### config.mk
export PLATFORM = ihp-sg13g2
export DESIGN_NAME = fetch_queue
export DESIGN_NICKNAME = d
export VERILOG_FILES = /design/src/rtl/fetch_queue.sv
export SDC_FILE = /design/constraint.sdc
export NUM_CORES = 1
export LEC_CHECK = 0
export BUFFER_PORTS_ARGS = -buffer_cell sg13g2_buf_2
export CAP_MARGIN = 20
export CORE_MARGIN = 30
export CORE_UTILIZATION = 64
export CTS_BUF_LIST = sg13g2_buf_4 sg13g2_buf_8
export CTS_CLUSTER_DIAMETER = 150
export DETAILED_ROUTE_END_ITERATION = 10
export GPL_TIMING_DRIVEN = 0
export MAX_ROUTING_LAYER = Metal4
export PLACE_DENSITY = 0.89
export SETUP_SLACK_MARGIN = 0.05
export SYNTH_ARGS = -nofsm -noshare
export SYNTH_HDL_FRONTEND = slang
export SYNTH_SLANG_ARGS = --single-unit
### constraint.sdc
create_clock -name clk -period 11.4 [get_ports clk]
set_input_delay 1.71 -clock clk [delete_from_list [all_inputs] [get_ports clk]]
set_output_delay 1.71 -clock clk [all_outputs]
set_load 0.1 [all_outputs]
### src/rtl/fetch_queue.sv
// fetch_queue: instruction prefetch buffer between the shared I/D memory and
// the IF/ID register. It owns the fetch PC, keeps at most one read in flight,
// buffers up to DEPTH {inst, pc} entries and hands them to decode via
// valid/ready. A redirect flushes everything and restarts fetch. An EBREAK
// suspends fetch until the next redirect.
// Optional feature macro: FETCH_QUEUE_BYPASS_EN. When it is defined, a response
// that arrives while the queue is empty is forwarded straight to decode.
module fetch_queue #(
  parameter int          DEPTH    = 4,
  parameter int          ADDR_W   = 9,
  parameter logic [31:0] RESET_PC = 32'h0
) (
  input  logic                   clk,
  input  logic                   rst,
  output logic                   mem_req,
  output logic [ADDR_W-1:0]      mem_addr,
  input  logic                   mem_gnt,
  input  logic [31:0]            mem_rdata,
  input  logic                   redirect,
  input  logic [31:0]            redirect_pc,
  input  logic                   deq_ready,
  output logic                   deq_valid,
  output logic [31:0]            deq_inst,
  output logic [31:0]            deq_pc,
  output logic [31:0]            deq_pc_4,
  output logic [$clog2(DEPTH):0] level,
  output logic                   halted
);

  localparam int PTR_W = $clog2(DEPTH);
  localparam int CNT_W = PTR_W + 1;
  localparam logic [31:0]  NOP_INST    = 32'h0000_0033;
  localparam logic [31:0]  EBREAK_INST = 32'h0010_0073;
  localparam logic [CNT_W:0] OCC_MAX   = (CNT_W+1)'(DEPTH);

  logic [31:0]      fetchPc_q, fetchPc_d;
  logic [31:0]      inflightPc_q, inflightPc_d;
  logic             inflight_q, inflight_d;
  logic             discard_q, discard_d;
  logic             halted_q, halted_d;
  logic [PTR_W-1:0] rdPtr_q, rdPtr_d;
  logic [PTR_W-1:0] wrPtr_q, wrPtr_d;
  logic [CNT_W-1:0] count_q, count_d;
  logic [31:0]      instMem_q [DEPTH];
  logic [31:0]      pcMem_q   [DEPTH];

  logic grant;
  logic respValid;
  logic bypassOn;
  logic deqFire;
  logic wrEn;
  logic [CNT_W:0] occupancy;

  // Request/handshake qualifiers; a same-cycle dequeue earns no fetch credit
  always_comb begin
    occupancy = {1'b0, count_q} + {{CNT_W{1'b0}}, inflight_q};
    mem_req   = !rst && !halted_q && !redirect && (occupancy < OCC_MAX);
    mem_addr  = fetchPc_q[ADDR_W-1:0];
    grant     = mem_req && mem_gnt;
    respValid = inflight_q && !discard_q && !redirect;
`ifdef FETCH_QUEUE_BYPASS_EN
    bypassOn  = respValid && (count_q == '0);
`else
    bypassOn  = 1'b0;
`endif
    deqFire   = (count_q != '0) && deq_ready;
    wrEn      = respValid && !(bypassOn && deq_ready);
  end

  // Next-state for fetch PC, in-flight tracking, halt flag and queue pointers
  always_comb begin
    fetchPc_d    = fetchPc_q;
    inflightPc_d = inflightPc_q;
    inflight_d   = grant;
    discard_d    = 1'b0;
    halted_d     = halted_q;
    rdPtr_d      = rdPtr_q;
    wrPtr_d      = wrPtr_q;
    count_d      = count_q;
    if (redirect) begin
      fetchPc_d = redirect_pc & ~32'h3;
      rdPtr_d   = '0;
      wrPtr_d   = '0;
      count_d   = '0;
      halted_d  = 1'b0;
      discard_d = grant;
    end else begin
      if (grant) begin
        inflightPc_d = fetchPc_q;
        fetchPc_d    = fetchPc_q + 32'd4;
      end
      if (wrEn) begin
        wrPtr_d = wrPtr_q + PTR_W'(1);
      end
      if (deqFire) begin
        rdPtr_d = rdPtr_q + PTR_W'(1);
      end
      case ({wrEn, deqFire})
        2'b10:   count_d = count_q + CNT_W'(1);
        2'b01:   count_d = count_q - CNT_W'(1);
        default: count_d = count_q;
      endcase
      if (respValid && (mem_rdata == EBREAK_INST)) begin
        halted_d = 1'b1;
      end
    end
  end

  // Control state registers; reset also forgets any response still due
  always_ff @(posedge clk or posedge rst) begin
    if (rst) begin
      fetchPc_q    <= RESET_PC;
      inflightPc_q <= '0;
      inflight_q   <= 1'b0;
      discard_q    <= 1'b0;
      halted_q     <= 1'b0;
      rdPtr_q      <= '0;
      wrPtr_q      <= '0;
      count_q      <= '0;
    end else begin
      fetchPc_q    <= fetchPc_d;
      inflightPc_q <= inflightPc_d;
      inflight_q   <= inflight_d;
      discard_q    <= discard_d;
      halted_q     <= halted_d;
      rdPtr_q      <= rdPtr_d;
      wrPtr_q      <= wrPtr_d;
      count_q      <= count_d;
    end
  end

  // Queue storage: each accepted response is written at the write pointer
  always_ff @(posedge clk or posedge rst) begin
    if (rst) begin
      for (int i = 0; i < DEPTH; i++) begin
        instMem_q[i] <= NOP_INST;
        pcMem_q[i]   <= '0;
      end
    end else if (wrEn) begin
      instMem_q[wrPtr_q] <= mem_rdata;
      pcMem_q[wrPtr_q]   <= inflightPc_q;
    end
  end

  // Decode-facing outputs: queue head, or the arriving word when bypassing
  always_comb begin
    deq_valid = (count_q != '0);
    deq_inst  = deq_valid ? instMem_q[rdPtr_q] : NOP_INST;
    deq_pc    = pcMem_q[rdPtr_q];
    if (bypassOn) begin
      deq_valid = 1'b1;
      deq_inst  = mem_rdata;
      deq_pc    = inflightPc_q;
    end
    deq_pc_4 = deq_pc + 32'd4;
    level    = count_q;
    halted   = halted_q;
  end

endmodule

==> run metrics, run 1 <==
synth unique cells 32; NumNets Final about 1600; RSZ-0062 raised after global routing no; # IOs 180; total gr overflow 0; Post-CTS Setup Inserts 0; crit path max fanout 8; Ant. Diodes 0; GPL Wtd Cong between 0.6 and 0.7; H-Tree Depth 3; Clock Skews 0.0127 ns; # Taps 0; drt initial violations 832; Hold Path Class reg -> reg; DRT Pass-1 Iters 7; Lkg Pwr 920 nW; first-pass GRT wire length slightly below 90000 um; period utilization 47.2%; PD cells 99.8 nW/um^2; Clock Pin Slew Worst Setup and Hold Paths 0.03 ns; Slew @ Worst Pin between 0.6 and 0.7 ns; Slew Limit Headroom 72.3%; Worst Setup Path Type reg -> out; crit start category register; Starting Density roughly two thirds; Final Max Slew Viols 0; hold_ws between 0.2 and 0.3 ns; fin crit period 5.38 ns; Synth Instances 1154; CTS tree built; Core Util, Final around 74%; synthesized cell area 27300 um^2; hold depth 2; reg2reg end rdPtr_q[0]$_DFFE_PP0P_; part of the Yosys area used for sequential elements 56.9%; MaxCap Viol Count 0; setup TNS 0 ns; number of clock sinks 317; pin count of the biggest net entering global routing 9; Yosys reg bits 317; GRT Total Usage 14.8%; worst skew pair latency around 0.29 ns; Layout area overhead 13.4%; WL/cell 39.3 um; pre-CTS WS 6.34 ns; total number of vias 10723; # resized after CTS 0; Port Buffer Count 170; DRC 0; hold path start instMem_q[1]$_DFFE_PP1P_; Avg Cell Area, Syn 23.7 um^2; Critical Path AT 3.67 ns; outcome complete, no violations; Crit Reg-Reg Startpoint rdPtr_q[0]$_DFFE_PP0P_; max-fanout violation count 0; Worst setup EP type primary output; die area about 71000 um^2; Num CTS Buffers 49; Chip Width between 200 and 300 um; Final ANT Viol Nets 0; flop-to-flop setup slack 8.60 ns; peak supply drop 1320 uV; GR Util Metal3 17.0%; core area 42000 um^2; Max Clk Rate 0.186 GHz; R2R cell count 10; root buf cell buf_8; grt Metal2 use 26.2%; vias in the first global route approximately 11000; largest area contributor in the netlist dfrbpq_1; final WL 59100 um; number of setup violations in the final report 0; share of the synthesized area in the top cell type 56.9%; GRT busiest layer Metal2; Hold EP instMem_q[1]$_DFFE_PP1P_; Synth Flop Type dfrbpq_1; share of layout cells above drive strength 1 16.1%; Worst EP required 9.69 ns; Post-DP HPWL 46300 um; final worst slack 6.02 ns; Final Hold Viols 0; Yosys warnings 1; CTS max path bufs 3; routing usage on Metal4 less than 1%; DR vias/cell 7.14; Rows 54; antenna violations before repair 0; hold_buf cts 0; synth top area cells dfrbpq_1 (57%), mux2_1 (17%), mux4_1 (8.7%); die span in y 267 um
-- sequential cells by signal, indices dropped and copies added (netlist names) --
name	cells
pcMem_q	120
wrPtr_q	2
fetchPc_q	30
inflightPc_q	30
instMem_q	128
inflight_q	1
halted	1
level	3
rdPtr_q	2
-- power breakdown --
group	switching, W	internal, W	total [W]
clock network	0.000270	0.000324	0.000594
logic	0.000516	0.000232	0.000748
registers	0.0000659	0.00168	0.00175
-- cells in the final DEF, fill, tap and decap left out, types with 4 or more instances in the layout --
cell type / netlist / routed
a21o_1: 5 / 5
a21oi_1: 23 / 23
a22oi_1: 17 / 17
and2_1: 13 / 13
and3_1: 9 / 9
and4_1: 7 / 7
buf_1: 82 / 205
buf_2: 14 / 184
buf_8: 3 / 53
dfrbpq_1: 317 / 317
inv_1: 27 / 27
mux2_1: 250 / 250
mux4_1: 62 / 62
nand2_1: 63 / 63
nand2b_1: 9 / 9
nand3_1: 29 / 29
nand3b_1: 4 / 4
nand4_1: 21 / 21
nor2_1: 31 / 31
nor2b_1: 37 / 37
nor3_1: 13 / 13
nor4_1: 12 / 12
o21ai_1: 55 / 55
or3_1: 4 / 4
tielo: 1 / 6
xnor2_1: 25 / 25
xor2_1: 12 / 12
-- worst max-delay path, cell delays in order (launching register included) --
cell	delay, ns
dfrbpq_1	0.21
buf_16	0.09
buf_1	0.34
buf_8	0.18
buf_1	0.37
mux4_1	0.34
nand4_1	0.23
nor4_2	0.61
buf_8	0.23
buf_1	0.27
nand3_1	0.15
xnor2_1	0.10
buf_2	0.24
-- metrics by stage --
step / instances / total power [W] / area [um^2]
global placement: 1329 / 0.00251 / 28900
CTS: 1502 / 0.00309 / 31000
global route: 1502 / 0.00316 / 31000
finish: 1502 / 0.00309 / 31000
detailed placement: 1452 / 0.00251 / 29800
floorplan: 1159 / 0.00235 / 27300
-- routing by layer --
metal,vias to the layer above,wire (um)
Metal1,5166,-
Metal2,5179,29700
Metal3,378,26600
Metal4,0,2820
Metal5,-,0
-- synth_stat cells, types with 9 or more instances --
cell type,count
inv_1,27
nor4_1,12
buf_1,82
a21oi_1,23
xor2_1,12
mux2_1,250
buf_2,14
nor3_1,13
xnor2_1,25
nand4_1,21
mux4_1,62
nand3_1,29
dfrbpq_1,317
a22oi_1,17
nand2b_1,9
and2_1,13
and3_1,9
nand2_1,63
nor2b_1,37
nor2_1,31
o21ai_1,55
-- logic make-up after synthesis --
family,share of synthesized area [%]
simple gates,8.60
other cells,0.0266
xor+xnor,1.97
mux,25.3
flops,56.9
buf+inv,3.77
compound gates,3.50
-- layout make-up --
cell class | instances | area [um^2]
plain buffers | 103 | 882
repair buffers | 293 | 2430
clock buffers | 50 | 1180
flip-flops and latches | 317 | 15500
inverters | 27 | 147
tie cells | 6 | 43.5
multi-input cells | 706 | 10700
fillers | 1633 | 11100
-- worst max path at each step --
stage,start,to,slack (ns),cells past startpoint
after floorplan,rst,fetchPc_q[10]$_DFFE_PP0P_,4.14,1
after global placement,rst,fetchPc_q[8]$_DFFE_PP0P_,2.37,2
after detailed placement,rdPtr_q[0]$_DFFE_PP0P_,deq_pc_4[23],6.34,12
after CTS,rdPtr_q[0]$_DFFE_PP0P_,deq_pc_4[23],5.99,12
after global routing,rdPtr_q[0]$_DFFE_PP0P_,deq_pc_4[23],5.84,12
final,rdPtr_q[0]$_DFFE_PP0P_,deq_pc_4[23],6.02,12
(Power assumes the default switching activity.)
==> run 2: changes to the inputs <==
--- a/config.mk
+++ b/config.mk
@@ -8,13 +8,13 @@
 export BUFFER_PORTS_ARGS = -buffer_cell sg13g2_buf_2
 export CAP_MARGIN = 20
 export CORE_MARGIN = 30
-export CORE_UTILIZATION = 64
+export CORE_UTILIZATION = 59
 export CTS_BUF_LIST = sg13g2_buf_4 sg13g2_buf_8
 export CTS_CLUSTER_DIAMETER = 150
 export DETAILED_ROUTE_END_ITERATION = 10
 export GPL_TIMING_DRIVEN = 0
 export MAX_ROUTING_LAYER = Metal4
-export PLACE_DENSITY = 0.89
+export PLACE_DENSITY = 0.83
 export SETUP_SLACK_MARGIN = 0.05
 export SYNTH_ARGS = -nofsm -noshare
 export SYNTH_HDL_FRONTEND = slang
==> constraint.sdc (replaced) <==
create_clock -name clk -period 5.6 [get_ports clk]
set_input_delay 0.84 -clock clk [delete_from_list [all_inputs] [get_ports clk]]
set_output_delay 0.84 -clock clk [all_outputs]
set_load 0.1 [all_outputs]
==> run 2 against run 1 <==
Net effect:
- first-iteration DRC count shrank 31%
- sequential share of layout area is essentially flat
- clock skew shrank 0.0026 ns
- sequential power grew 100%
- routed wire length shrank 1.4%
- die area grew 6.5%
- non-clock buffer count shrank 1
- clock-buffer cell count is the same
- largest cell class unchanged
- worst setup slack lost 4.9 ns
- via count shrank 2.5%
- register-to-register slack lost 5.8 ns
- critical path depth is the same
==> run metrics, run 2 (synthesis gave the netlist of run 1 again) <==
Max Clk Rate 0.222 GHz; Worst setup EP type primary output; NetSw 0.00171 W (+100%); fin crit period 4.50 ns; Reg with most FFs instMem_q; Lkg Pwr 1120 nW (+22%); PD cells 202 nW/um^2 (+100%); Logic pwr share 24.1% (about the same); crit start category register; total number of vias 10456 (-2.5%); Final Hold Viols 0 (unchanged); Chip Width 275 um (+3.2%); MaxCap Viol Count 0 (unchanged); hold depth 2 (unchanged); CP endpoint deq_pc_4[27]; # IOs 180 (unchanged); Final Max Slew Viols 0 (unchanged); Worst EP required 4.76 ns (-4.93 ns); DR vias/cell 6.97 (-2.4%); Post-CTS Setup Inserts 0 (unchanged); core area 45400 um^2 (+8.1%); switching share of power 27.4% (-0.23 points); number of clock sinks 317 (unchanged); die area 75700 um^2 (+6.5%); die span in y 275 um (+3.2%); Worst Setup Path Type reg -> out; Slew @ Worst Pin 0.642 ns (-0.0527 ns); hold_ws 0.285 ns (-0.00115 ns); CTS max path bufs 3 (unchanged); Num CTS Buffers 49 (unchanged); Hold Path Class reg -> reg; Fillers 1957 (+20%); RSZ-0062 raised after global routing no; DRT Pass-1 Iters 4 (-3); leading cell types in the layout, fill and taps excluded dfrbpq_1 (317), mux2_1 (250), buf_1 (204); drt initial violations 577 (-31%); WL/cell 38.8 um (-1.3%); total gr overflow 0 (unchanged); Layout area overhead 13.3% (about the same); Crit Reg-Reg Startpoint rdPtr_q[0]$_DFFE_PP0P_; leading cell type in the layout, fill and taps excluded dfrbpq_1; max-fanout violation count 0 (unchanged); # Taps 0 (unchanged); # resized after CTS 0 (unchanged); final WL 58300 um (-1.4%); dpl cell area 29800 um^2 (about the same); register share of total power 56.7% (+0.2 points); Critical Path AT 3.66 ns (about the same); CTS tree built; first-pass GRT wire length 86500 um (-2.8%); CP Launch Point rdPtr_q[0]$_DFFE_PP0P_; hold_buf cts 0 (unchanged); peak supply drop 4710 uV (+260%); outcome complete, no violations; period utilization roughly 80%; pin count of the biggest net entering global routing 9 (unchanged); number of setup violations in the final report 0 (unchanged); Post-DP HPWL 45800 um (-0.99%); DRC 0 (unchanged); Clock power frac 19.2% (about the same); Rows 56 (+3.7%); Clock Pin Slew Worst Setup and Hold Paths 0.03 ns (about the same); Starting Density 60.1% (-4.8 points); antenna violations before repair 0 (unchanged); H-Tree Depth 3 (unchanged); setup TNS 0 ns (unchanged); Clock Skews 0.0100 ns (-0.00261 ns); GPL Wtd Cong 0.678 (+0.65%); vias in the first global route 11126 (-1.5%); number of flip-flops under the largest register name 128 (unchanged); NumNets Final 1571 (-0.064%); internal cell power 0.00455 W (+100%); reg2reg end rdPtr_q[0]$_DFFE_PP0P_; overall power 0.00627 W (+100%); Finished Cell Area 31000 um^2 (about the same); Slew Limit Headroom 74.4% (+2.1 points); Port Buffer Count 170 (unchanged); Core Util, Final 68.1% (-5.5 points); flop-to-flop setup slack 2.83 ns (-5.77 ns); top flop regs instMem_q x128, pcMem_q x120; worst skew pair latency 0.29 ns (about the same); Ant. Diodes 0 (unchanged); crit path max fanout 8 (unchanged); Final ANT Viol Nets 0 (unchanged); GRT Total Usage 13.6% (-1.2 points); R2R cell count 10 (unchanged); share of layout cells above drive strength 1 16.2% (+0.077 points); root buf cell buf_8
[run 2: power by group through the flow]
stage / clock [W] / sequential [W] / combinational [W]
6_report: 0.00120 / 0.00355 / 0.00151
2_1_floorplan: 0 / 0.00355 / 0.00120
3_3_place_gp: 0 / 0.00360 / 0.00148
4_1_cts: 0.00120 / 0.00355 / 0.00152
5_1_grt: 0.00128 / 0.00357 / 0.00158
3_5_place_dp: 0 / 0.00358 / 0.00152
[run 2: worst min path at each step]
| stage | start | end | slack [ns] |
|---|---|---|---|
| after CTS | instMem_q[96]$_DFFE_PP1P_ | instMem_q[96]$_DFFE_PP1P_ | 0.29 |
| after global placement | instMem_q[4]$_DFFE_PP1P_ | instMem_q[4]$_DFFE_PP1P_ | 0.27 |
| after global routing | instMem_q[96]$_DFFE_PP1P_ | instMem_q[96]$_DFFE_PP1P_ | 0.30 |
| final | instMem_q[4]$_DFFE_PP1P_ | instMem_q[4]$_DFFE_PP1P_ | 0.29 |
| after floorplan | instMem_q[64]$_DFFE_PP1P_ | instMem_q[64]$_DFFE_PP1P_ | 0.26 |
| after detailed placement | instMem_q[96]$_DFFE_PP1P_ | instMem_q[96]$_DFFE_PP1P_ | 0.28 |
[run 2: final cells by class]
type | instances | area, um^2 | area share (%)
Tie cell | 6 | 43.5 | 0.141
Sequential cell | 317 | 15500 | 50.2
Clock buffer | 50 | 1180 | 3.81
Buffer | 103 | 882 | 2.85
Timing Repair Buffer | 292 | 2430 | 7.84
Inverter | 27 | 149 | 0.481
Multi-Input combinational cell | 706 | 10700 | 34.7
[run 2: per-layer routing]
| layer | GRT usage [%] | up-vias | routed length [um] |
|---|---|---|---|
| Metal1 | - | 5154 | - |
| Metal2 | 23.4 | 5014 | 29000 |
| Metal3 | 16.3 | 288 | 27300 |
| Metal4 | 0.338 | 0 | 1980 |
| Metal5 | - | - | 0 |
[run 2: worst max-delay path: stages (launching register included)]
cell      delay [ns]
dfrbpq_1        0.21
buf_16          0.09
buf_1           0.34
buf_8           0.18
buf_1           0.38
mux4_1          0.35
nand4_1         0.21
nor4_2          0.57
buf_8           0.22
buf_1           0.29
nand3_1         0.16
xnor2_1         0.10
buf_2           0.24
[run 2: metrics by stage]
| stage | instances | setup slack (ns) |
|---|---|---|
| after global placement | 1329 | 0.808 |
| after CTS | 1501 | 1.03 |
| final | 1501 | 1.10 |
| after floorplan | 1159 | 1.85 |
| after global routing | 1501 | 0.809 |
| after detailed placement | 1451 | 1.36 |
==> run 3: changes to the inputs <==
==> constraint.sdc (replaced) <==
create_clock -name clk -period 4.7 [get_ports clk]
set_input_delay 0.705 -clock clk [delete_from_list [all_inputs] [get_ports clk]]
set_output_delay 0.705 -clock clk [all_outputs]
set_load 0.1 [all_outputs]
==> run 3 against run 2 <==
Net effect:
- non-clock buffer count is the same
- clock-buffer cell count is the same
- via count barely moved
==> run metrics, run 3 (synthesis gave the netlist of run 1 again) <==
Hold Path Class reg -> reg; hold path start instMem_q[4]$_DFFE_PP1P_; crit-path most repeated cell buf_1; CTS max path bufs 3 (unchanged); die span in y 275 um (unchanged); DRC 0 (unchanged); MaxCap Viol Count 0 (unchanged); fin crit period 4.34 ns; Post-Layout Cell Count 1501 (unchanged); period utilization 92.4%; Rows 56 (unchanged); total gr overflow 0 (unchanged); Fillers 1957 (unchanged); Final Max Slew Viols 0 (unchanged); Lkg Pwr 1120 nW (unchanged); R2R cell count 10 (unchanged); hold_ws 0.285 ns (unchanged); crit path max fanout 8 (unchanged); Crit Reg-Reg Startpoint rdPtr_q[0]$_DFFE_PP0P_; core area 45400 um^2 (unchanged); Hold EP instMem_q[4]$_DFFE_PP1P_; NumNets Final 1571 (unchanged); setup TNS 0 ns (unchanged); Slew Limit Headroom 74.6% (+0.20 points); Num CTS Buffers 49 (unchanged); top flop regs instMem_q x128, pcMem_q x120; DR vias/cell 6.97 (about the same); pin count of the biggest net entering global routing 9 (unchanged); Post-CTS Setup Inserts 0 (unchanged); CTS tree built; hold_buf cts 0 (unchanged); Reg with most FFs instMem_q; critical path, cell by cell buf_16 -> buf_1 -> buf_8 -> buf_1 -> mux4_1 -> nand4_1 -> nor4_2 -> buf_8 -> buf_1 -> nand3_1 -> xnor2_1 -> buf_2; crit start category register; share of layout cells above drive strength 1 16.2% (unchanged); Worst Setup Path Type reg -> out; Worst EP required 3.99 ns (-0.77 ns); Clock Pin Slew Worst Setup and Hold Paths 0.03 ns (about the same); overall power 0.00747 W (+19%); # IOs 180 (unchanged); worst skew pair latency 0.29 ns (about the same); Critical Path AT 3.64 ns (-0.02 ns); Ant. Diodes 0 (unchanged); root buf cell buf_8; outcome complete, no violations; RSZ-0062 raised after global routing no; Clock Skews 0.0100 ns (unchanged); die area 75700 um^2 (unchanged); Starting Density 60.1% (unchanged); Max Clk Rate about 0.23 GHz; DRT Pass-1 Iters 4 (unchanged); WL/cell 38.8 um (about the same); total number of vias 10459 (+0.029%); slowest library cell on the worst path nor4_2; number of setup violations in the final report 0 (unchanged); Port Buffer Count 170 (unchanged); final WL 58300 um (about the same); Reg area 15500 um^2 (unchanged); Layout area overhead 13.3% (unchanged); Final Hold Viols 0 (unchanged); GRT Total Usage 13.6% (unchanged); first-pass GRT wire length 86500 um (unchanged); hold depth 2 (unchanged); Chip Width 275 um (unchanged); Crit path largest cell delay 0.55 ns (-0.02 ns); max-fanout violation count 0 (unchanged); leading cell type in the layout, fill and taps excluded dfrbpq_1; leading cell types in the layout, fill and taps excluded dfrbpq_1 (317), mux2_1 (250), buf_1 (204); H-Tree Depth 3 (unchanged); placed cell count 1451 (unchanged); flop-to-flop setup slack 1.93 ns (-0.90 ns); Final ANT Viol Nets 0 (unchanged); # Taps 0 (unchanged); Slew @ Worst Pin 0.637 ns (-0.00500 ns); drt initial violations 581 (+0.69%); GPL Wtd Cong 0.678 (unchanged); number of clock sinks 317 (unchanged); vias in the first global route 11126 (unchanged); Post-DP HPWL 45800 um (unchanged); # resized after CTS 0 (unchanged); number of flip-flops under the largest register name 128 (unchanged); antenna violations before repair 0 (unchanged); reg2reg end rdPtr_q[0]$_DFFE_PP0P_; Multi-input gate area 10700 um^2 (unchanged); peak supply drop 5610 uV (+19%); Worst setup EP type primary output; PD cells 241 nW/um^2 (+19%)
==> run 3: cell counts in the layout (fill, tap and decap cells not counted) <==
Identical to the previous run, type by type.
==> run 3: metal layers <==
layer / routed length, um / share of wire, % / vias to the layer above / GRT usage (%)
Metal4: 2000 / 3.4 / 0 / 0.338
Metal3: 27300 / 47 / 289 / 16.3
Metal5: 0 / 0 / - / -
Metal2: 29000 / 50 / 5016 / 23.4
Metal1: - / - / 5154 / -
==> run 3: area by class of cell <==
type,instances,area share [%]
Tie cell,6,0.141
Buffer,103,2.85
Sequential cell,317,50.2
Inverter,27,0.481
Multi-Input combinational cell,706,34.7
Timing Repair Buffer,292,7.84
Clock buffer,50,3.81
==> run 3: how the worst max path moves through the flow <==
stage                                       from                        end  slack (ns)  cells past startpoint
after global routing      rdPtr_q[0]$_DFFE_PP0P_               deq_pc_4[23]        0.07                     12
final                     rdPtr_q[0]$_DFFE_PP0P_               deq_pc_4[27]        0.36                     12
after detailed placement  rdPtr_q[0]$_DFFE_PP0P_               deq_pc_4[23]        0.60                     12
after global placement                       rst   fetchPc_q[8]$_DFFE_PP0P_        0.04                      2
after floorplan                              rst  fetchPc_q[10]$_DFFE_PP0P_        1.09                      1
after CTS                 rdPtr_q[0]$_DFFE_PP0P_               deq_pc_4[27]        0.27                     12
==> run 3: critical path, delay by kind of cell (launching register included) <==
family	cells	cell delay, ns
buffers and inverters	7	1.75
and+or+nand+nor	3	0.88
muxes	1	0.39
DFF	1	0.21
xor gates and xnor gates	1	0.10
==> run 3: through the flow <==
| step | area, um^2 | worst slack, ns | util (%) |
|---|---|---|---|
| 5_1_grt | 31000 | 0.0678 | 68.1 |
| 3_3_place_gp | 28900 | 0.0434 | 63.6 |
| 4_1_cts | 31000 | 0.266 | 68.1 |
| 6_report | 31000 | 0.356 | 68.1 |
| 2_1_floorplan | 27300 | 1.09 | - |
| 3_5_place_dp | 29800 | 0.599 | 65.6 |
==> run 3: power by group <==
part           total, W  switching, W  internal, W
Combinational   0.00180       0.00124     0.000562
Sequential      0.00423      0.000153      0.00408
Clock           0.00143      0.000650     0.000784
Total           0.00747       0.00204      0.00542
